==> src/rtl/otter_intr_ctrl.sv <==
// otter_intr_ctrl
//   Interrupt controller between the OTTER board peripherals and the OTTER_MCU
//   INTR input. Each raw request is synchronised and edge detected, then
//   latched into a pending register. Pending bits are masked and the lowest
//   index wins. One INTR line is held until software acknowledges or cancels
//   the request. After that, a holdoff window forces INTR low.
//
//   Optional feature: define INTC_LEVEL_EN to add a per-source level-mode
//   register at LEVEL_AD. When the macro is undefined, every source is edge
//   mode and LEVEL_AD is not decoded.
//
// Ports
//   CLK         in   1      system clock, the only clock
//   RST         in   1      synchronous, active-high reset
//   IRQ_IN      in   N_SRC  raw interrupt requests, asynchronous to CLK
//   IOBUS_ADDR  in   32     MCU IO address
//   IOBUS_OUT   in   32     MCU IO write data
//   IOBUS_WR    in   1      MCU IO write strobe, one cycle per store
//   RD_DATA     out  32     read data, combinational from registers
//   RD_HIT      out  1      IOBUS_ADDR matches a register of this block
//   INTR        out  1      interrupt request to the MCU
//   DBG_STATE   out  2      current FSM state (debug observation)
//
// Register map
//   PEND_AD   R, write-1-to-clear. Set beats clear on the same bit.
//   MASK_AD   R/W enable mask.
//   CAUSE_AD  R {valid(31), 27'b0, cause[3:0]}. Any write acknowledges.
//   LEVEL_AD  R/W level select (INTC_LEVEL_EN only).
//
// Bus handshake
//   A write is a single cycle with IOBUS_WR=1. It takes effect at that
//   posedge, and a read in the following cycle shows the new value. No
//   back-pressure exists: every access completes in one cycle.
module otter_intr_ctrl #(
  parameter int          N_SRC       = 4,
  parameter int          SYNC_STAGES = 2,
  parameter int          HOLDOFF_CYC = 4,
  parameter logic [31:0] PEND_AD     = 32'h1130_0000,
  parameter logic [31:0] MASK_AD     = 32'h1134_0000,
  parameter logic [31:0] CAUSE_AD    = 32'h1138_0000,
  parameter logic [31:0] LEVEL_AD    = 32'h113C_0000
) (
  input  logic             CLK,
  input  logic             RST,
  input  logic [N_SRC-1:0] IRQ_IN,
  input  logic [31:0]      IOBUS_ADDR,
  input  logic [31:0]      IOBUS_OUT,
  input  logic             IOBUS_WR,
  output logic [31:0]      RD_DATA,
  output logic             RD_HIT,
  output logic             INTR,
  output logic [1:0]       DBG_STATE
);

  localparam logic [1:0] S_IDLE    = 2'd0;
  localparam logic [1:0] S_ASSERT  = 2'd1;
  localparam logic [1:0] S_HOLDOFF = 2'd2;

  localparam int CW = $clog2(HOLDOFF_CYC + 1);

  logic [SYNC_STAGES-1:0][N_SRC-1:0] sync_q;
  logic [N_SRC-1:0] prev_q;
  logic [N_SRC-1:0] pend_q, pend_d;
  logic [N_SRC-1:0] mask_q, mask_d;
  logic [1:0]       state_q, state_d;
  logic [3:0]       cause_q, cause_d;
  logic [CW-1:0]    cnt_q, cnt_d;

  logic [N_SRC-1:0] synced;
  logic [N_SRC-1:0] rise;
  logic [N_SRC-1:0] wdata;
  logic [N_SRC-1:0] eligible;
  logic [N_SRC-1:0] cause_oh;
  logic [N_SRC-1:0] clr;
  logic [N_SRC-1:0] level_sel;
  logic [3:0]       winner;
  logic             hit_pend, hit_mask, hit_cause;
  logic             wr_pend, wr_mask, wr_cause;
  logic             ack_ok, cancel;

  // Only the low N_SRC bits of the write data address a source.
  logic unused_wdata;
  assign unused_wdata = ^IOBUS_OUT[31:N_SRC];

  assign wdata     = IOBUS_OUT[N_SRC-1:0];
  assign hit_pend  = (IOBUS_ADDR == PEND_AD);
  assign hit_mask  = (IOBUS_ADDR == MASK_AD);
  assign hit_cause = (IOBUS_ADDR == CAUSE_AD);
  assign wr_pend   = IOBUS_WR && hit_pend;
  assign wr_mask   = IOBUS_WR && hit_mask;
  assign wr_cause  = IOBUS_WR && hit_cause;

  assign synced   = sync_q[SYNC_STAGES-1];
  assign rise     = synced & ~prev_q;
  assign eligible = pend_q & mask_q;

`ifdef INTC_LEVEL_EN
  logic [N_SRC-1:0] level_q, level_d;
  logic             hit_level, wr_level;

  assign hit_level = (IOBUS_ADDR == LEVEL_AD);
  assign wr_level  = IOBUS_WR && hit_level;
  assign level_sel = level_q;

  always_comb begin
    level_d = level_q;
    if (wr_level) level_d = wdata;
  end

  always_ff @(posedge CLK) begin
    if (RST) level_q <= '0;
    else     level_q <= level_d;
  end
`else
  logic unused_level;
  assign unused_level = (IOBUS_ADDR == LEVEL_AD);
  assign level_sel    = '0;
`endif

  always_comb begin
    cause_oh = '0;
    for (int i = 0; i < N_SRC; i++) cause_oh[i] = (cause_q == i[3:0]);
  end

  // Scanning from the top down leaves the lowest set index in winner.
  always_comb begin
    winner = '0;
    for (int i = N_SRC - 1; i >= 0; i--) begin
      if (eligible[i]) winner = i[3:0];
    end
  end

  assign ack_ok = wr_cause && (state_q == S_ASSERT);
  // A W1C that targets the committed source withdraws the request. This
  // happens even when a new edge on that source re-sets the pending bit in
  // the same cycle.
  assign cancel = wr_pend && (state_q == S_ASSERT) && |(wdata & cause_oh);

  always_comb begin
    clr = '0;
    if (wr_pend) clr = clr | wdata;
    if (ack_ok)  clr = clr | cause_oh;
    // A new edge beats a clear that lands on the same bit.
    pend_d = (pend_q & ~clr) | rise;
    // Level-mode bits follow the synchronised input. W1C and ack cannot
    // clear them while the input is high.
    for (int i = 0; i < N_SRC; i++) begin
      if (level_sel[i]) pend_d[i] = synced[i];
    end
  end

  always_comb begin
    mask_d = mask_q;
    if (wr_mask) mask_d = wdata;
  end

  always_comb begin
    state_d = state_q;
    cause_d = cause_q;
    cnt_d   = cnt_q;
    case (state_q)
      S_IDLE: begin
        if (|eligible) begin
          state_d = S_ASSERT;
          cause_d = winner;
        end
      end
      S_ASSERT: begin
        // Mask changes are ignored here: the request is already committed.
        if (ack_ok || cancel) begin
          state_d = S_HOLDOFF;
          cnt_d   = CW'(HOLDOFF_CYC - 1);
        end
      end
      S_HOLDOFF: begin
        if (cnt_q == '0) state_d = S_IDLE;
        else             cnt_d   = cnt_q - 1'b1;
      end
      default: state_d = S_IDLE;
    endcase
  end

  always_ff @(posedge CLK) begin
    if (RST) begin
      sync_q  <= '0;
      prev_q  <= '0;
      pend_q  <= '0;
      mask_q  <= '0;
      state_q <= S_IDLE;
      cause_q <= '0;
      cnt_q   <= '0;
    end else begin
      sync_q  <= {sync_q[SYNC_STAGES-2:0], IRQ_IN};
      prev_q  <= synced;
      pend_q  <= pend_d;
      mask_q  <= mask_d;
      state_q <= state_d;
      cause_q <= cause_d;
      cnt_q   <= cnt_d;
    end
  end

  // INTR drops as soon as reset is applied, without waiting for the edge.
  assign INTR      = (state_q == S_ASSERT) && !RST;
  assign DBG_STATE = state_q;

  always_comb begin
    RD_DATA = '0;
    RD_HIT  = 1'b0;
    if (hit_pend) begin
      RD_HIT  = 1'b1;
      RD_DATA = {{(32 - N_SRC){1'b0}}, pend_q};
    end else if (hit_mask) begin
      RD_HIT  = 1'b1;
      RD_DATA = {{(32 - N_SRC){1'b0}}, mask_q};
    end else if (hit_cause) begin
      RD_HIT  = 1'b1;
      RD_DATA = {(state_q == S_ASSERT), 27'b0, cause_q};
    end
`ifdef INTC_LEVEL_EN
    else if (hit_level) begin
      RD_HIT  = 1'b1;
      RD_DATA = {{(32 - N_SRC){1'b0}}, level_q};
    end
`endif
  end

endmodule
==> config.mk <==
export PLATFORM = ihp-sg13g2
export DESIGN_NAME = otter_intr_ctrl
export DESIGN_NICKNAME = d
export VERILOG_FILES = /design/src/rtl/otter_intr_ctrl.sv
export SDC_FILE = /design/constraint.sdc
export NUM_CORES = 1
export LEC_CHECK = 0
export BUFFER_PORTS_ARGS = -buffer_cell sg13g2_buf_2
export CORE_MARGIN = 25
export CORE_UTILIZATION = 45
export CTS_CLUSTER_DIAMETER = 120
export DETAILED_ROUTE_END_ITERATION = 12
export PLACE_DENSITY = 0.81
export SYNTH_ARGS = -nofsm -noshare
export SYNTH_HDL_FRONTEND = slang
export SYNTH_SLANG_ARGS = --single-unit
export TNS_END_PERCENT = 1
==> constraint.sdc <==
create_clock -name CLK -period 1.1 [get_ports CLK]
set_input_delay 0.11 -clock CLK [delete_from_list [all_inputs] [get_ports CLK]]
set_output_delay 0.11 -clock CLK [all_outputs]
set_load 0.02 [all_outputs]
==> ihp-sg13g2_excerpts/config.mk <==
# Excerpt of ihp-sg13g2/config.mk
# A value set with ?= is a default, which the design's own settings replace.
export DONT_USE_CELLS += \
sg13g2_lgcp_1 \
sg13g2_sighold \
sg13g2_slgcp_1 \
sg13g2_dfrbp_2
export IO_PLACER_V ?= Metal2
export IO_PLACER_H ?= Metal3
export MIN_ROUTING_LAYER    ?= Metal2
export MAX_ROUTING_LAYER    ?= Metal5
==> ihp-sg13g2_excerpts/tech.lef <==
# Excerpt of ihp-sg13g2/lef/sg13g2_tech.lef
LAYER Metal2
  TYPE ROUTING ;
  DIRECTION VERTICAL ;
  PITCH 0.48 ;
  WIDTH 0.20 ;
END Metal2
LAYER Metal3
  TYPE ROUTING ;
  DIRECTION HORIZONTAL ;
  PITCH 0.42 ;
  WIDTH 0.20 ;
END Metal3
LAYER Metal4
  TYPE ROUTING ;
  DIRECTION VERTICAL ;
  PITCH 0.48 ;
  WIDTH 0.20 ;
END Metal4
LAYER Metal5
  TYPE ROUTING ;
  DIRECTION HORIZONTAL ;
  PITCH 0.42 ;
  WIDTH 0.20 ;
END Metal5
# Excerpt of ihp-sg13g2/lef/sg13g2_stdcell.lef
SITE CoreSite
  CLASS CORE ;
  SIZE 0.48 BY 3.78 ;
END CoreSite
==> ihp-sg13g2_excerpts/setRC.tcl <==
# Excerpt of ihp-sg13g2/setRC.tcl
# Resistance in kohm and capacitance in pF, per um of wire. Final timing uses extracted values instead.
set_layer_rc -layer Metal2 -resistance 2.53519E-03 -capacitance 1.69121E-04
set_layer_rc -layer Metal3 -resistance 1.54329E-03 -capacitance 1.82832E-04
set_layer_rc -layer Metal4 -resistance 6.31424E-04 -capacitance 1.66454E-04
set_layer_rc -layer Metal5 -resistance 6.84051E-04 -capacitance 8.57431E-05
set_wire_rc -signal -resistance 2.07259E-03 -capacitance 1.73072E-04
set_wire_rc -clock -resistance 2.48603E-03 -capacitance 1.44812E-04
==> ihp-sg13g2_excerpts/cells.lib <==
/* An excerpt, not the whole library; the values are those that the flow read. It holds, for a
   selection of cell families, the type with the most total area after synthesis of run 1. Some
   cells of the worst setup path after layout of run 1 are included. Delay tables are given for some
   arcs of that path. The other tables are samples, cut to their first index points. Everything else
   is left out. */
/* ihp-sg13g2/lib/sg13g2_stdcell_typ_1p20V_25C.lib */
library (sg13g2_stdcell_typ_1p20V_25C) {
  delay_model : table_lookup;
  capacitive_load_unit (1,pf);
  leakage_power_unit : "1pW";
  time_unit : "1ns";
  voltage_unit : "1V";
  input_threshold_pct_fall : 50;
  input_threshold_pct_rise : 50;
  nom_temperature : 25;
  nom_voltage : 1.2;
  output_threshold_pct_fall : 50;
  output_threshold_pct_rise : 50;
  slew_lower_threshold_pct_fall : 20;
  slew_lower_threshold_pct_rise : 20;
  slew_upper_threshold_pct_fall : 80;
  slew_upper_threshold_pct_rise : 80;
  operating_conditions (sg13g2_stdcell_typ_1p20V_25C) {
    process : 1;
    temperature : 25;
    voltage : 1.2;
  }
  power_lut_template (POWER_7x7ds1) {
    variable_1 : input_transition_time;
    variable_2 : total_output_net_capacitance;
  }
  lu_table_template (TIMING_DELAY_7x7ds1) {
    variable_1 : input_net_transition;
    variable_2 : total_output_net_capacitance;
  }
  power_lut_template (passive_POWER_7x1ds1) {
    variable_1 : input_transition_time;
  }
  cell (sg13g2_buf_1) {
    area : 7.2576;
    cell_leakage_power : 110.317;
    pin (X) {
      direction : "output";
      function : "A";
      max_capacitance : 0.3;
    }
    pin (A) {
      direction : "input";
      capacitance : 0.00226339;
    }
  }
  cell (sg13g2_buf_2) {
    area : 9.072;
    pin (X) {
      direction : "output";
      function : "A";
      max_capacitance : 0.6;
      timing () {
        related_pin : "A";
        timing_sense : positive_unate;
        timing_type : combinational;
        cell_fall (TIMING_DELAY_7x7ds1) {
          index_1 ("0.0186, 0.0966, 0.174, 0.3294, 0.6408, 1.263, 2.5074");
          index_2 ("0.001, 0.0468, 0.078, 0.1296, 0.216, 0.36, 0.6");
          values ( \
            "0.0610477, 0.122568, 0.157706, 0.215185, 0.311077, 0.470558, 0.736255", \
            "0.0973287, 0.160149, 0.195372, 0.252816, 0.348678, 0.508213, 0.773823", \
            "0.121182, 0.185907, 0.221283, 0.278717, 0.374545, 0.533945, 0.799671", \
            "0.154834, 0.224317, 0.259635, 0.317004, 0.4127, 0.572011, 0.837483", \
            "0.200369, 0.278554, 0.314848, 0.371552, 0.466412, 0.625818, 0.890958", \
            "0.25536, 0.348347, 0.386094, 0.442896, 0.537948, 0.696205, 0.961124", \
            "0.323575, 0.436744, 0.478766, 0.539276, 0.635419, 0.794093, 1.05872" \
          );
        }
      }
    }
    pin (A) {
      direction : "input";
      capacitance : 0.00261926;
    }
  }
  cell (sg13g2_dfrbpq_1) {
    area : 48.9888;
    cell_leakage_power : 510.516;
    pin (Q) {
      direction : "output";
      function : "IQ";
      max_capacitance : 0.3;
    }
    pin (CLK) {
      direction : "input";
      capacitance : 0.00276968;
      internal_power () {
        rise_power (passive_POWER_7x1ds1) {
          index_1 ("0.0186, 0.0966, 0.174");
          values ( \
            "0.0110468, 0.0106605, 0.0106869" \
          );
        }
      }
    }
    pin (D) {
      direction : "input";
      capacitance : 0.00141962;
    }
    pin (RESET_B) {
      direction : "input";
      capacitance : 0.00508666;
    }
    ff (IQ,IQN) {
      clear : "RESET_B'";
      clocked_on : "CLK";
      next_state : "D";
    }
  }
  cell (sg13g2_mux2_1) {
    area : 18.144;
    cell_leakage_power : 246.339;
    pin (X) {
      direction : "output";
      function : "(!S*A0)+(S*A1)";
      max_capacitance : 0.3;
    }
    pin (A0) {
      direction : "input";
      capacitance : 0.00278055;
    }
    pin (A1) {
      direction : "input";
      capacitance : 0.00288461;
    }
    pin (S) {
      direction : "input";
      capacitance : 0.00505031;
    }
  }
  cell (sg13g2_nand4_1) {
    area : 10.8864;
    pin (Y) {
      direction : "output";
      function : "!(A*B*C*D)";
      max_capacitance : 0.3;
      timing () {
        related_pin : "D";
        timing_sense : negative_unate;
        timing_type : combinational;
        cell_fall (TIMING_DELAY_7x7ds1) {
          index_1 ("0.0186, 0.0966, 0.174, 0.3294, 0.6408, 1.263, 2.5074");
          index_2 ("0.001, 0.0234, 0.039, 0.0648, 0.108, 0.18, 0.3");
          values ( \
            "0.0829563, 0.26089, 0.383439, 0.585524, 0.924268, 1.4886, 2.429", \
            "0.108794, 0.289985, 0.412895, 0.615797, 0.954387, 1.51909, 2.45905", \
            "0.1265, 0.313436, 0.436884, 0.639755, 0.978807, 1.54337, 2.48389", \
            "0.15249, 0.354015, 0.480567, 0.684932, 1.02435, 1.58912, 2.53059", \
            "0.187634, 0.422377, 0.557601, 0.77073, 1.11463, 1.68012, 2.62139", \
            "0.228723, 0.531543, 0.685669, 0.918641, 1.28188, 1.86062, 2.80524", \
            "0.284925, 0.693449, 0.885356, 1.15815, 1.56272, 2.18255, 3.1595" \
          );
        }
      }
    }
    pin (A) {
      direction : "input";
      capacitance : 0.00287103;
    }
    pin (B) {
      direction : "input";
      capacitance : 0.00301034;
    }
    pin (C) {
      direction : "input";
      capacitance : 0.00302907;
    }
    pin (D) {
      direction : "input";
      capacitance : 0.00299934;
    }
  }
  cell (sg13g2_nor2b_1) {
    area : 9.072;
    cell_leakage_power : 130.258;
    pin (Y) {
      direction : "output";
      function : "!(A+!B_N)";
      max_capacitance : 0.3;
      internal_power () {
        related_pin : "B_N";
        rise_power (POWER_7x7ds1) {
          index_1 ("0.0186, 0.0966, 0.174");
          index_2 ("0.001, 0.0234, 0.039");
          values ( \
            "0.00436584, 0.0045332, 0.00452125", \
            "0.00426615, 0.00448037, 0.00457411", \
            "0.00423278, 0.00442954, 0.00443637" \
          );
        }
      }
    }
    pin (A) {
      direction : "input";
      capacitance : 0.00292348;
    }
    pin (B_N) {
      direction : "input";
      capacitance : 0.00226593;
    }
  }
  cell (sg13g2_nor4_2) {
    area : 21.7728;
    pin (Y) {
      direction : "output";
      function : "!(A+B+C+D)";
      max_capacitance : 0.6;
      timing () {
        related_pin : "B";
        timing_sense : negative_unate;
        timing_type : combinational;
        cell_rise (TIMING_DELAY_7x7ds1) {
          index_1 ("0.0186, 0.0966, 0.174, 0.3294, 0.6408, 1.263, 2.5074");
          index_2 ("0.001, 0.0468, 0.078, 0.1296, 0.216, 0.36, 0.6");
          values ( \
            "0.106402, 0.381209, 0.565723, 0.870422, 1.38039, 2.23012, 3.64633", \
            "0.131772, 0.407908, 0.592791, 0.898184, 1.40872, 2.25888, 3.6756", \
            "0.148284, 0.429142, 0.614416, 0.91995, 1.43094, 2.28123, 3.69725", \
            "0.171035, 0.469407, 0.655678, 0.961455, 1.47611, 2.32276, 3.73989", \
            "0.198486, 0.541047, 0.735455, 1.04524, 1.55715, 2.40812, 3.82583", \
            "0.229612, 0.652975, 0.869757, 1.19948, 1.724, 2.5772, 3.99471", \
            "0.283305, 0.82364, 1.08197, 1.45514, 2.02385, 2.90841, 4.33699" \
          );
        }
      }
    }
    pin (A) {
      direction : "input";
      capacitance : 0.00575888;
    }
    pin (B) {
      direction : "input";
      capacitance : 0.00571716;
    }
    pin (C) {
      direction : "input";
      capacitance : 0.00567206;
    }
    pin (D) {
      direction : "input";
      capacitance : 0.00553397;
    }
  }
  cell (sg13g2_o21ai_1) {
    area : 9.072;
    cell_leakage_power : 126.64;
    pin (Y) {
      direction : "output";
      function : "!((A1+A2)*B1)";
      max_capacitance : 0.3;
    }
    pin (A1) {
      direction : "input";
      capacitance : 0.00337155;
    }
    pin (A2) {
      direction : "input";
      capacitance : 0.0033406;
    }
    pin (B1) {
      direction : "input";
      capacitance : 0.00320963;
    }
  }
}
### Word level (Yosys, flattened, before mapping)

Cells that the tools add are included.

| operators by class | value |
|---|---|
| add/sub/neg operators | 1 |
| eq/ne operators | 12 |
| mux-type cells | 19 |
| bitwise logic cells | 8 |
| reduce and logical (&&, ||, !) cells | 18 |

Operators with widths:

| kind | number |
|---|---|
| $eq 32x29->1 const B | 3 |
| $mux 32 | 3 |
| $mux 4 | 5 |
| $and 4x4->4 | 4 |
| $eq 4x2->1 const B | 2 |
| $mux 2 | 4 |
| $not 4->4 | 2 |
| $or 4x4->4 | 2 |
| $reduce_or 4->1 | 2 |
| $logic_and 1x1->1 | 7 |
| $mux 3 | 2 |
| $ne 2x2->1 const B | 3 |
| $pmux 2 s3 | 1 |
| $pmux 3 s2 | 1 |
| $reduce_and 3->1 | 2 |
| $eq 4x1->1 const B | 1 |
| $logic_not 4->1 | 1 |
| $logic_not 3->1 | 1 |
| $mux 1 | 3 |
| $sub 3x1->3 const B | 1 |
| $eq 2x1->1 const B | 1 |
| $eq 2x2->1 const B | 1 |
| $logic_not 2->1 | 1 |
| $ne 2x1->1 const B | 1 |
| 4 further kinds | 4 |

| storage, ports and cells | value |
|---|---|
| flip-flop bits (word level) | 29 |
| input port bits | 71 |
| output and inout port bits | 36 |
| logic and storage cells | 66 |

### Longest topological paths before layout

Gate-level depths: netlist of run 1.

| depth | value |
|---|---|
| depth in word-level cells | 8 |
| gate-level depth with buffers | 7 |
| gate-level depth less buffers | 5 |

### Worst setup path after synthesis of run 1

Ideal clock, no wire load.

| timing path | value |
|---|---|
| path type | in2out |
| start | input port IOBUS_ADDR[23] |
| end | output port RD_DATA[2] |
| arrival | 937 ps |
| data required time | 990 ps |
| setup slack | 53 ps |
| stages on the path | 6 |
| path buffers | 2 |
| cell sequence | nor4_2 -> nand4_1 -> or3_1 -> buf_4 -> buf_4 -> nor3_1 |

| on the way | value |
|---|---|
| longest elaborated chain between the ends | 4 |
| elaborated cells between the ends (all ways) | 6 |
| classes of those cells | eq/ne (3); mux (3) |

Ends and longest elaborated chain:

| item | line | text |
|---|---|---|
| from (decl) | 46 | `input logic [31:0] IOBUS_ADDR,` |
| $eq 32x29->1 | 88 | `assign hit_cause = (IOBUS_ADDR == CAUSE_AD);` |
| $mux 32 | 216 | `end else if (hit_cause) begin` |
| $mux 32 | 213 | `end else if (hit_mask) begin` |
| $mux 32 * | 210 | `if (hit_pend) begin` |
| to (decl) | 49 | `output logic [31:0] RD_DATA,` |

Every way passes the cells marked *; elsewhere a longest branch is shown, timed or not.

### Worst setup path after layout of run 1

| timing path | value |
|---|---|
| start | input port IOBUS_ADDR[3] |
| end | output port RD_DATA[31] |

Same word-level chain as after synthesis.

### The excerpt's cells in the synthesized netlist of run 1

Instances and area:

| cell | number | total area (um^2) |
|---|---|---|
| dfrbpq_1 | 27 | 1322.7 |
| nor2b_1 | 27 | 244.9 |
| buf_1 | 31 | 225.0 |
| o21ai_1 | 17 | 154.2 |
| mux2_1 | 5 | 90.7 |
| nor4_2 | 4 | 87.1 |
| nand4_1 | 3 | 32.7 |
| types not in the excerpt (19) | 78 | 716.5 |
| total | 192 | 2873.8 |

### Worst setup path after layout of run 1, arc by arc

Extracted parasitics: loads include the wires, and delays are computed at the effective capacitance, not at the whole load.

| launch | value |
|---|---|
| path type | in2out |
| arrival at the input port | 0.1100 ns |

Arcs:

| cell | pins | edges | input wire delay (ns) | slew at the input (ns) | fanout | load (pF) | arc delay (ns) | arrival at the output (ns) |
|---|---|---|---|---|---|---|---|---|
| buf_2 | A->X | fall->fall | 0.0001 | 0.0002 | 1 | 0.0071 | 0.0606 | 0.1707 |
| nor4_2 | B->Y | fall->rise | 0.0001 | 0.0234 | 1 | 0.0057 | 0.1359 | 0.3067 |
| nand4_1 | D->Y | rise->fall | 0.0001 | 0.1084 | 1 | 0.0058 | 0.1502 | 0.4569 |
| or3_2 | C->X | fall->fall | 0.0001 | 0.1091 | 4 | 0.0278 | 0.2343 | 0.6913 |
| buf_2 | A->X | fall->fall | 0.0006 | 0.0800 | 2 | 0.0064 | 0.0970 | 0.7889 |
| buf_2 | A->X | fall->fall | 0.0000 | 0.0252 | 2 | 0.0115 | 0.0782 | 0.8672 |
| nor2b_2 | A->Y | fall->rise | 0.0001 | 0.0300 | 1 | 0.0039 | 0.0424 | 0.9097 |
| buf_2 | A->X | rise->rise | 0.0000 | 0.0356 | 1 | 0.0234 | 0.0984 | 1.0081 |

| end of the path | value |
|---|---|
| arrival | 1.0086 ns |
| data required time | 0.9900 ns |
| setup slack | -0.0186 ns |

==> out/results.tsv, run 1 <==
stage	metric	value	unit
cts	H-tree levels	2	
worst_setup_path	Worst setup SP type	input port	
timing	max-fanout violation count	0	
power	VDD IR max	6.02	mV
floorplanning	initial core utilization	0.480	
cells_and_area	Area Growth Syn to Fin	31.3	%
floorplanning	Die Y	130	µm
routing	vias per cell	5.03	
logic_synthesis	mean area per synthesized cell	15.0	µm²
min_path	hold_sp	IRQ_IN[1]	
job	MaxCap Viol Count	0	
timing	max-slew violations	0	
timing	Worst Max-Slew Pin Slew	0.228	ns
worst_setup_path	Critical Path AT	1.01	ns
logic_synthesis	Synth cell types	26	
worst_setup_path	Critical R2R Launch	cause_q[0]	
placement	DP HPWL	5.64	mm
routing	WL Metal2	4.05	mm
worst_setup_path	element type at the critical path end	output pin	
cts	CTS Root Cell	buf_4	
timing	endpoints failing setup	2	
logic_synthesis	Yosys warnings	1	
timing	RSZ-0062 raised after global routing	true	
placement	Placed Area	3570	µm²
floorplanning	row count	20	
cells_and_area	n_diodes	0	
min_path	class of the most critical hold timing path	input port to flop	
logic_synthesis	Top FF cell, synth	dfrbpq_1	
global_route	number of global-route vias before repair	1441	
worst_setup_path	worst path required time	0.99	ns
min_path	Hold Path End	sync_q[1]	
routing	Metal3 WL	2.47	mm
logic_synthesis	post-synthesis sequential area ratio	0.460	
routing	routed wl Metal4	221	µm
cts	CTS tree	built	
placement	IO Port Bufs	51	
floorplanning	Die Span X	130	µm
logic_synthesis	Mapped Area	2870	µm²
logic_synthesis	area share of the leading cell type in the synthesized netlist	0.460	
cts	worst-skew pair later-pin latency	0.19	ns
routing	routed wire length per instance	23.6	µm
timing	Slew headroom	0.909	
floorplanning	Tapcells	0	
logic_synthesis	Synth area leader	dfrbpq_1	
routing	Pre-Repair DR Iteration Count	4	
run_status	status	finished with violations	
cts	clk slew on worst S/H paths	0.05	ns
routing	DRC violations left	0	
cells_and_area	# nets final	357	
timing	hold_ws	0.0664	ns
cts	CTS Buf Count	5	
cts	clk sink count	27	
timing	Final Hold Viols	0	
timing	clk_skew	0.00383	ns
cells_and_area	share of cells above drive strength 1	0.267	
timing	crit share post-route	1.02	
floorplanning	Core Region	5990	µm²
routing	initial DRC count	80	
worst_setup_path	Worst R2R Path Depth	4	
floorplanning	Ports	107	
power	Power Dens Cells	505	nW/µm²
cts	Bufs on Longest Clock Path	2	
min_path	hold depth	2	
routing	Routed WL	6.74	mm
routing	DR vias	1434	
power	leakage	153	nW
timing	final critical-path setup slack	-0.0186	ns
timing	highest clock rate	0.894	GHz
global_route	global-route wire length before repair	9.90	mm
cells_and_area	final instance area	3770	µm²
global_route	initial antenna violation count	0	
timing	setup TNS	-0.0231	ns
timing	fin crit period	1.12	ns
run_status	failing checks	negative setup slack	
worst_setup_path	crit path kind	input port to output pin	
logic_synthesis	register bit total from synthesis	27	
cells_and_area	area taken by multi-input logic gates	1300	µm²
worst_setup_path	Worst R2R End	cnt_q[1]	
cells_and_area	final core occ	0.630	
logic_synthesis	Cells after Synth	192	
floorplanning	full die area	16900	µm²
placement	final RePlAce weighted congestion	0.525	
worst_setup_path	CP max FO	4	
logic_synthesis	cell types occupying the most area after synthesis	dfrbpq_1 (46%), nor2b_1 (8.5%), buf_1 (7.8%), o21ai_1 (5.4%), nor2_1 (3.5%)	
global_route	Total GRT Usage	0.0525	
routing	post-route ant nets	0	
global_route	total congestion overflow	0	
cells_and_area	Fillers	331	
global_route	pin count of the biggest net entering global routing	9	
cells_and_area	storage element area	1320	µm²
worst_setup_path	R2R setup slack	0.13	ns
[cell usage after synthesis, types with 2 or more instances]
cell type / count
a21oi_1: 9
a221oi_1: 3
a22oi_1: 5
buf_1: 31
buf_4: 2
dfrbpq_1: 27
inv_1: 10
mux2_1: 5
nand2_1: 6
nand2b_1: 7
nand3_1: 6
nand4_1: 3
nor2_1: 14
nor2b_1: 27
nor3_1: 2
nor4_1: 5
nor4_2: 4
o21ai_1: 17
or2_1: 2
[layer usage]
metal / GRT usage / share of wire
Metal3: 0.0692 / 0.37
Metal5: 0 / 0
Metal2: 0.149 / 0.60
Metal4: 0.00106 / 0.033
[what timing repair did]
item | CTS | global route
pin swaps | 5 | 9
hold endpoints to repair | 0 | 0
gates resized for setup | 11 | 6
setup endpoints to repair | 5 | 18
setup buffers | 3 | 1
hold buffers | 0 | 0
[cell usage in the layout (no fill, tap or decap), drive strengths merged, types with 2 or more instances in the layout]
cell,n
buf,73
dfrbpq,27
tiehi,27
tielo,27
nor2b,27
o21ai,17
nor2,15
inv,11
a21oi,9
nor4,9
nand2b,7
nand3,6
nand2,6
a22oi,5
mux2,5
nand4,3
a221oi,3
nor3,2
or2,2
[metrics by stage]
step / instances / setup WS [ns] / power, mW
2_1_floorplan: 244 / 0.0525 / 1.49
3_3_place_gp: 276 / -0.107 / 1.53
3_5_place_dp: 276 / -0.168 / 1.54
4_1_cts: 285 / -0.0776 / 1.91
5_1_grt: 285 / -0.110 / 1.97
6_report: 285 / -0.0186 / 1.91
[cell families after synthesis]
group,share of synthesized area
DFF,0.460
AOI/OAI and AO/OA,0.116
xor gates and xnor gates,0.00505
and+or+nand+nor,0.261
buffers and inverters,0.107
muxes,0.0448
other,0.00505
[report_power, final]
group / switching [mW] / internal (mW)
Clock: 0.201 / 0.171
Sequential: 0.00508 / 1.35
Combinational: 0.110 / 0.0702
Total: 0.316 / 1.59
[sequential cells by signal, summed over array words and instances (netlist names)]
| register | count |
|---|---|
| pend_q | 4 |
| DBG_STATE | 2 |
| prev_q | 4 |
| synced | 4 |
| mask_q | 4 |
| sync_q | 4 |
| cnt_q | 3 |
| cause_q | 2 |
[final cells by class]
class | instances | area share
Tie cell | 54 | 0.104
Inverter | 10 | 0.0144
Clock buffer | 5 | 0.0192
Multi-Input combinational cell | 120 | 0.343
Clock inverter | 1 | 0.00144
Sequential cell | 27 | 0.350
Timing Repair Buffer | 68 | 0.167
[worst max-delay path: stages]
cell,delay (ns)
buf_2,0.06
nor4_2,0.14
nand4_1,0.15
or3_2,0.23
buf_2,0.10
buf_2,0.08
nor2b_2,0.04
buf_2,0.10
[worst max-delay path by stage]
stage | from | to | slack [ns] | cells past startpoint
after floorplan | IOBUS_ADDR[23] | RD_DATA[2] | 0.05 | 6
after global placement | IOBUS_ADDR[23] | pend_q[3] | -0.11 | 7
after detailed placement | IOBUS_ADDR[8] | pend_q[2] | -0.17 | 7
after CTS | IOBUS_ADDR[5] | RD_DATA[31] | -0.08 | 8
after global routing | IOBUS_ADDR[3] | RD_DATA[31] | -0.11 | 8
final | IOBUS_ADDR[3] | RD_DATA[31] | -0.02 | 8
Note: power is estimated with default switching activity, not from simulation.
==> run 2: changes to the inputs <==
==> constraint.sdc (replaced) <==
create_clock -name CLK -period 1.1 [get_ports CLK]
set_input_delay 0.11 -clock CLK [delete_from_list [all_inputs] [get_ports CLK]]
set_output_delay 0.11 -clock CLK [all_outputs]
set_load 0.05 [all_outputs]
==> run 2 against run 1 <==
The flow now finishes without violations. Final cell count down 0.70%. Utilization up 1.7 points. Clock skew up 0.0032 ns. Critical path depth down 1. Flip-flop and latch count unchanged. Non-clock buffer count down 2. Maximum frequency up 2.8%. Power up 3.4%. Clock-buffer cell count unchanged. Sequential share of layout area down 0.92 points. Global-route usage about the same. Critical endpoint is now RD_DATA[0].
==> out/results.tsv, run 2 (synthesized netlist as in run 1, its figures left out) <==
stage	metric	value	unit	change
timing	max-fanout violation count	0		unchanged
worst_setup_path	Worst setup SP type	input port		
placement	DP HPWL	5.60	mm	-0.68%
routing	DR vias	1381		-3.7%
floorplanning	Tapcells	0		unchanged
timing	endpoints failing setup	0		-2
cts	clk slew on worst S/H paths	0.05	ns	about the same
cts	CTS tree	built		
routing	post-route ant nets	0		unchanged
cts	clk sink count	27		unchanged
cells_and_area	final instance area	3880	µm²	+2.7%
power	final total power	1.97	mW	+3.4%
power	leakage	153	nW	+0.27%
floorplanning	Die Span X	130	µm	unchanged
cts	CTS Buf Count	5		unchanged
job	MaxCap Viol Count	0		unchanged
global_route	global-route wire length before repair	9.84	mm	-0.66%
cts	worst-skew pair later-pin latency	0.20	ns	about the same
placement	IO Port Bufs	51		unchanged
placement	Placed Area	3570	µm²	+0.15%
power	VDD IR max	4.15	mV	-31%
worst_setup_path	worst path required time	0.99	ns	about the same
cells_and_area	fin cells	283		-0.70%
worst_setup_path	CP max FO	3		-1
placement	dpl cells	275		-0.36%
cells_and_area	# nets final	355		-0.56%
floorplanning	full die area	16900	µm²	unchanged
global_route	initial antenna violation count	0		unchanged
timing	clk_skew	0.00700	ns	+0.00317 ns
timing	max-slew violations	0		unchanged
cts	CTS Root Cell	buf_4		
routing	DRC violations left	0		unchanged
floorplanning	initial core utilization	0.480		unchanged
floorplanning	Ports	107		unchanged
cells_and_area	commonest non-fill, non-tap cells in the layout	buf_2 (43), dfrbpq_1 (27), tiehi (27), tielo (27), nor2b_1 (26)		
floorplanning	Core Region	5990	µm²	unchanged
timing	Slew headroom	0.909		about the same
global_route	total congestion overflow	0		unchanged
floorplanning	Die Y	130	µm	unchanged
worst_setup_path	Critical Path AT	0.98	ns	-0.03 ns
global_route	number of global-route vias before repair	1396		-3.1%
cells_and_area	Area Growth Syn to Fin	34.8	%	
timing	RSZ-0062 raised after global routing	true		
placement	final RePlAce weighted congestion	0.516		-1.8%
cts	H-tree levels	2		unchanged
timing	crit share post-route	0.989		-0.0280
timing	Worst Max-Slew Pin Slew	0.227	ns	-0.000413 ns
global_route	Total GRT Usage	0.0522		-0.000348
floorplanning	row count	20		unchanged
worst_setup_path	element type at the critical path end	output pin		
cells_and_area	final core occ	0.647		+0.0170
cts	Bufs on Longest Clock Path	2		unchanged
cells_and_area	Fillers	313		-5.4%
cells_and_area	commonest non-fill, non-tap cell in the layout	buf_2		
worst_setup_path	crit path kind	input port to output pin		
routing	Routed WL	6.71	mm	-0.47%
run_status	status	complete, no violations		
timing	highest clock rate	0.919	GHz	+2.8%
global_route	pin count of the biggest net entering global routing	9		unchanged
min_path	class of the most critical hold timing path	input port to flop		
routing	vias per cell	4.88		-3.0%
timing	Final Hold Viols	0		unchanged
power	Power Dens Cells	509	nW/µm²	+0.68%
routing	Pre-Repair DR Iteration Count	4		unchanged
routing	initial DRC count	75		-6.3%
routing	routed wire length per instance	23.7	µm	+0.23%
cts	CTS Hold Bufs	0		unchanged
cells_and_area	n_diodes	0		unchanged
timing	fin crit period	1.09	ns	-0.0309 ns
cells_and_area	share of cells above drive strength 1	0.247		-0.0193
-- run 2: routing by layer --
metal	wire [µm]	up-vias	track usage	part of all wire
Metal5	0	-	0	0
Metal3	2380	45	0.0686	0.35
Metal2	4010	559	0.150	0.60
Metal4	322	0	0	0.048
Metal1	-	777	-	-
-- run 2: area by class of cell --
| class | count | area (µm²) | share of cell area |
|---|---|---|---|
| inverter | 10 | 54.4 | 0.0140 |
| clock inverter | 1 | 5.44 | 0.00140 |
| clock buffer | 5 | 72.6 | 0.0187 |
| sequential | 27 | 1320 | 0.341 |
| timing repair buffer | 66 | 766 | 0.198 |
| multi-input combinational | 120 | 1260 | 0.326 |
| tie | 54 | 392 | 0.101 |
-- run 2: path summary, 6_finish.rpt --
check                start  cells past startpoint  slack, ns    endpoint
min              IRQ_IN[0]                      2       0.06   sync_q[0]
max          IOBUS_ADDR[3]                      7       0.01  RD_DATA[0]
max reg2reg   DBG_STATE[0]                      5       0.08   pend_q[2]
min reg2reg      sync_q[1]                      1       0.26   synced[1]
-- run 2: where the power goes --
group / internal, mW / switching (mW)
logic: 0.0812 / 0.162
registers: 1.35 / 0.00512
clock network: 0.171 / 0.203
-- run 2: per-stage QoR --
stage	hold WS, ns	setup TNS (ns)	setup slack [ns]
after floorplan	0.171	-0.562	-0.211
after global routing	0.0441	-0.263	-0.0667
after global placement	0.247	-0.934	-0.112
after detailed placement	0.256	-0.947	-0.124
final	0.0600	0	0.0123
after CTS	0.0550	-0.0334	-0.0144
-- run 2: timing repair --
item | CTS | global route
hold endpoints to repair | 0 | 0
endpoints found under the setup margin | 5 | 11
resized for setup | 12 | 12
setup buffers | 1 | 1
pin swaps | 4 | 3
-- run 2: worst max-delay path, cell delays in order --
cell and delay (ns):
buf_16 0.06, nor4_2 0.13, nand4_1 0.14, or3_1 0.19, buf_1 0.11, nor2_1 0.12, buf_8 0.12
==> run 3: changes to the inputs <==
--- a/config.mk
+++ b/config.mk
@@ -10,5 +10,7 @@
 export CORE_UTILIZATION = 45
 export CTS_CLUSTER_DIAMETER = 120
+export CTS_CLUSTER_SIZE = 6
 export DETAILED_ROUTE_END_ITERATION = 12
+export MAX_ROUTING_LAYER = Metal4
 export PLACE_DENSITY = 0.81
 export SYNTH_ARGS = -nofsm -noshare
==> constraint.sdc (replaced) <==
create_clock -name CLK -period 1.1 [get_ports CLK]
set_input_delay 0.11 -clock CLK [delete_from_list [all_inputs] [get_ports CLK]]
set_output_delay 0.11 -clock CLK [all_outputs]
set_load 0.01 [all_outputs]
==> run 3 against run 2 <==
The run now ends with negative setup slack unresolved. Combinational power decreased by 31%. Setup slack got worse by 0.016 ns. First-iteration DRC count decreased by 24%. Flip-flop and latch count unchanged. Wire length increased by 0.89%. Sequential share of layout area increased by 1.1 points. Hold slack got worse by 0.00071 ns. Critical endpoint is now RD_DATA[3].
==> out/results.tsv, run 3 (synthesized netlist as in run 1, its figures left out) <==
stage	metric	value	unit	change
cells_and_area	n_diodes	0		unchanged
cts	Bufs on Longest Clock Path	2		unchanged
cells_and_area	fin cells	283		unchanged
floorplanning	Die Span X	130	µm	unchanged
cts	CTS tree	built		
timing	clk_skew	0.00615	ns	-0.000856 ns
worst_setup_path	critical path's slowest cell	or3_1		
worst_setup_path	crit path kind	input port to output pin		
routing	routed wire length per instance	23.9	µm	+0.89%
timing	highest clock rate	0.906	GHz	-1.4%
timing	RSZ-0062 raised after global routing	true		
cells_and_area	Area Growth Syn to Fin	30.7	%	
cells_and_area	# nets final	355		unchanged
cts	clk slew on worst S/H paths	0.05	ns	about the same
power	Combinational Power Share	0.089		-0.034
timing	max-fanout violation count	0		unchanged
placement	final RePlAce weighted congestion	0.638		+24%
power	clock network fraction of design power	0.198		+0.009
run_status	status	finished with violations		
floorplanning	Tapcells	0		unchanged
placement	DP HPWL	5.66	mm	+1.0%
cells_and_area	commonest non-fill, non-tap cells in the layout	buf_2 (53), dfrbpq_1 (27), tiehi (27), tielo (27), nor2b_1 (26)		
cts	CTS Buf Count	5		unchanged
min_path	class of the most critical hold timing path	input port to flop		
cells_and_area	share of cells above drive strength 1	0.258		+0.0106
floorplanning	Core Region	5990	µm²	unchanged
worst_setup_path	CP bufs+invs	3		unchanged
routing	Routed WL	6.77	mm	+0.89%
routing	DR vias	1368		-0.94%
worst_setup_path	crit-path max cell delay	0.20	ns	about the same
cts	H-tree levels	2		unchanged
worst_setup_path	Worst setup SP type	input port		
cts	worst-skew pair later-pin latency	0.20	ns	about the same
timing	final critical-path setup slack	-0.00371	ns	-0.0160 ns
floorplanning	Die Y	130	µm	unchanged
cells_and_area	final core occ	0.628		-0.0197
timing	Slew headroom	0.910		about the same
cts	CTS Hold Bufs	0		unchanged
routing	DRC violations left	0		unchanged
cells_and_area	area taken by multi-input logic gates	1270	µm²	+0.29%
placement	Placed Area	3560	µm²	-0.20%
timing	setup TNS	-0.00397	ns	-0.00397 ns
floorplanning	Ports	107		unchanged
power	Seq pwr share	0.714		+0.027
cells_and_area	commonest non-fill, non-tap cell in the layout	buf_2		
timing	crit share post-route	1.00		+0.0145
cells_and_area	storage element area	1320	µm²	unchanged
power	switching share of power	0.159		-0.0287
timing	Worst Max-Slew Pin Slew	0.226	ns	-0.00141 ns
run_status	failing checks	negative setup slack		
global_route	initial antenna violation count	0		unchanged
timing	endpoints failing setup	2		+2
worst_setup_path	element type at the critical path end	output pin		
routing	vias per cell	4.83		-0.94%
global_route	global-route wire length before repair	9.83	mm	about the same
routing	Pre-Repair DR Iteration Count	4		unchanged
worst_setup_path	CP delay by family, top	simple AND/OR/NAND/NOR gates		
power	Power Dens Cells	505	nW/µm²	-0.71%
power	VDD IR max	4.90	mV	+18%
routing	initial DRC count	57		-24%
worst_setup_path	worst path required time	0.99	ns	about the same
job	MaxCap Viol Count	0		unchanged
cts	clk sink count	27		unchanged
placement	IO Port Bufs	51		unchanged
global_route	number of global-route vias before repair	1452		+4.0%
cells_and_area	Fillers	329		+5.1%
floorplanning	initial core utilization	0.480		unchanged
global_route	total congestion overflow	0		unchanged
worst_setup_path	CP max FO	8		+5
placement	dpl cells	274		-0.36%
routing	post-route ant nets	0		unchanged
global_route	pin count of the biggest net entering global routing	9		unchanged
timing	max-slew violations	0		unchanged
cells_and_area	final instance area	3760	µm²	-3.0%
timing	fin crit period	1.10	ns	+0.0160 ns
power	P_int	1.60	mW	-0.32%
cts	CTS Root Cell	buf_4		
worst_setup_path	CP Cell Sequence	buf_16, nor4_2, nand4_1, or3_1, buf_4, nor3_2, buf_2		
worst_setup_path	Critical Path AT	0.99	ns	about the same
floorplanning	row count	20		unchanged
floorplanning	full die area	16900	µm²	unchanged
power	net switching power	0.301	mW	-18%
power	leakage	156	nW	+1.8%
timing	Final Hold Viols	0		unchanged
global_route	Total GRT Usage	0.0731		+0.0209
timing	hold_ws	0.0593	ns	-0.000707 ns
==> run 3: cell types whose count changed in the layout (fill, tap and decap cells not counted) <==
cell / before / now
buf_2: 43 / 53
buf_8: 10 / 1
buf_1: 11 / 9
buf_4: 6 / 7
nor2_1: 14 / 13
nor2_2: 1 / 2
==> run 3: final timing paths <==
path	cells after the start	from	to	slack [ns]
worst min register to register	1	sync_q[1]	synced[1]	0.26
worst min-delay path	2	IRQ_IN[0]	sync_q[0]	0.06
worst max register to register	5	DBG_STATE[0]	pend_q[3]	0.10
worst max-delay path	7	IOBUS_ADDR[5]	RD_DATA[3]	-0.004
==> run 3: layout make-up <==
| class | count | area share |
|---|---|---|
| Sequential cell | 27 | 0.352 |
| Inverter | 10 | 0.0145 |
| Multi-Input combinational cell | 120 | 0.337 |
| Clock buffer | 5 | 0.0193 |
| Timing Repair Buffer | 66 | 0.171 |
| Tie cell | 54 | 0.104 |
| Clock inverter | 1 | 0.00145 |
==> run 3: metal layers <==
layer / wire, µm / global-route usage / vias up / part of all wire
Metal3: 2500 / 0.0717 / 21 / 0.37
Metal5: 0 / - / - / 0
Metal4: 70 / 0 / 0 / 0.010
Metal1: - / - / 776 / -
Metal2: 4200 / 0.148 / 571 / 0.62
==> run 3: per-stage QoR <==
stage,setup slack [ns],power [mW]
final,-0.00371,1.90
after global routing,-0.0772,1.97
after CTS,-0.00964,1.90
after detailed placement,-0.108,1.52
after global placement,-0.114,1.52
after floorplan,0.0997,1.47
==> run 3: power groups by stage <==
| stage | Clock, mW | Sequential, mW | Combinational (mW) |
|---|---|---|---|
| 2_1_floorplan | 0 | 1.37 | 0.0951 |
| 3_3_place_gp | 0 | 1.37 | 0.144 |
| 3_5_place_dp | 0 | 1.37 | 0.149 |
| 4_1_cts | 0.392 | 1.35 | 0.151 |
| 5_1_grt | 0.424 | 1.35 | 0.188 |
| 6_report | 0.375 | 1.36 | 0.168 |
==> run 3: timing repair <==
action	CTS	global route
pin swaps	2	4
setup buffers	2	2
gates resized for setup	4	8
endpoints found under the setup margin	3	15
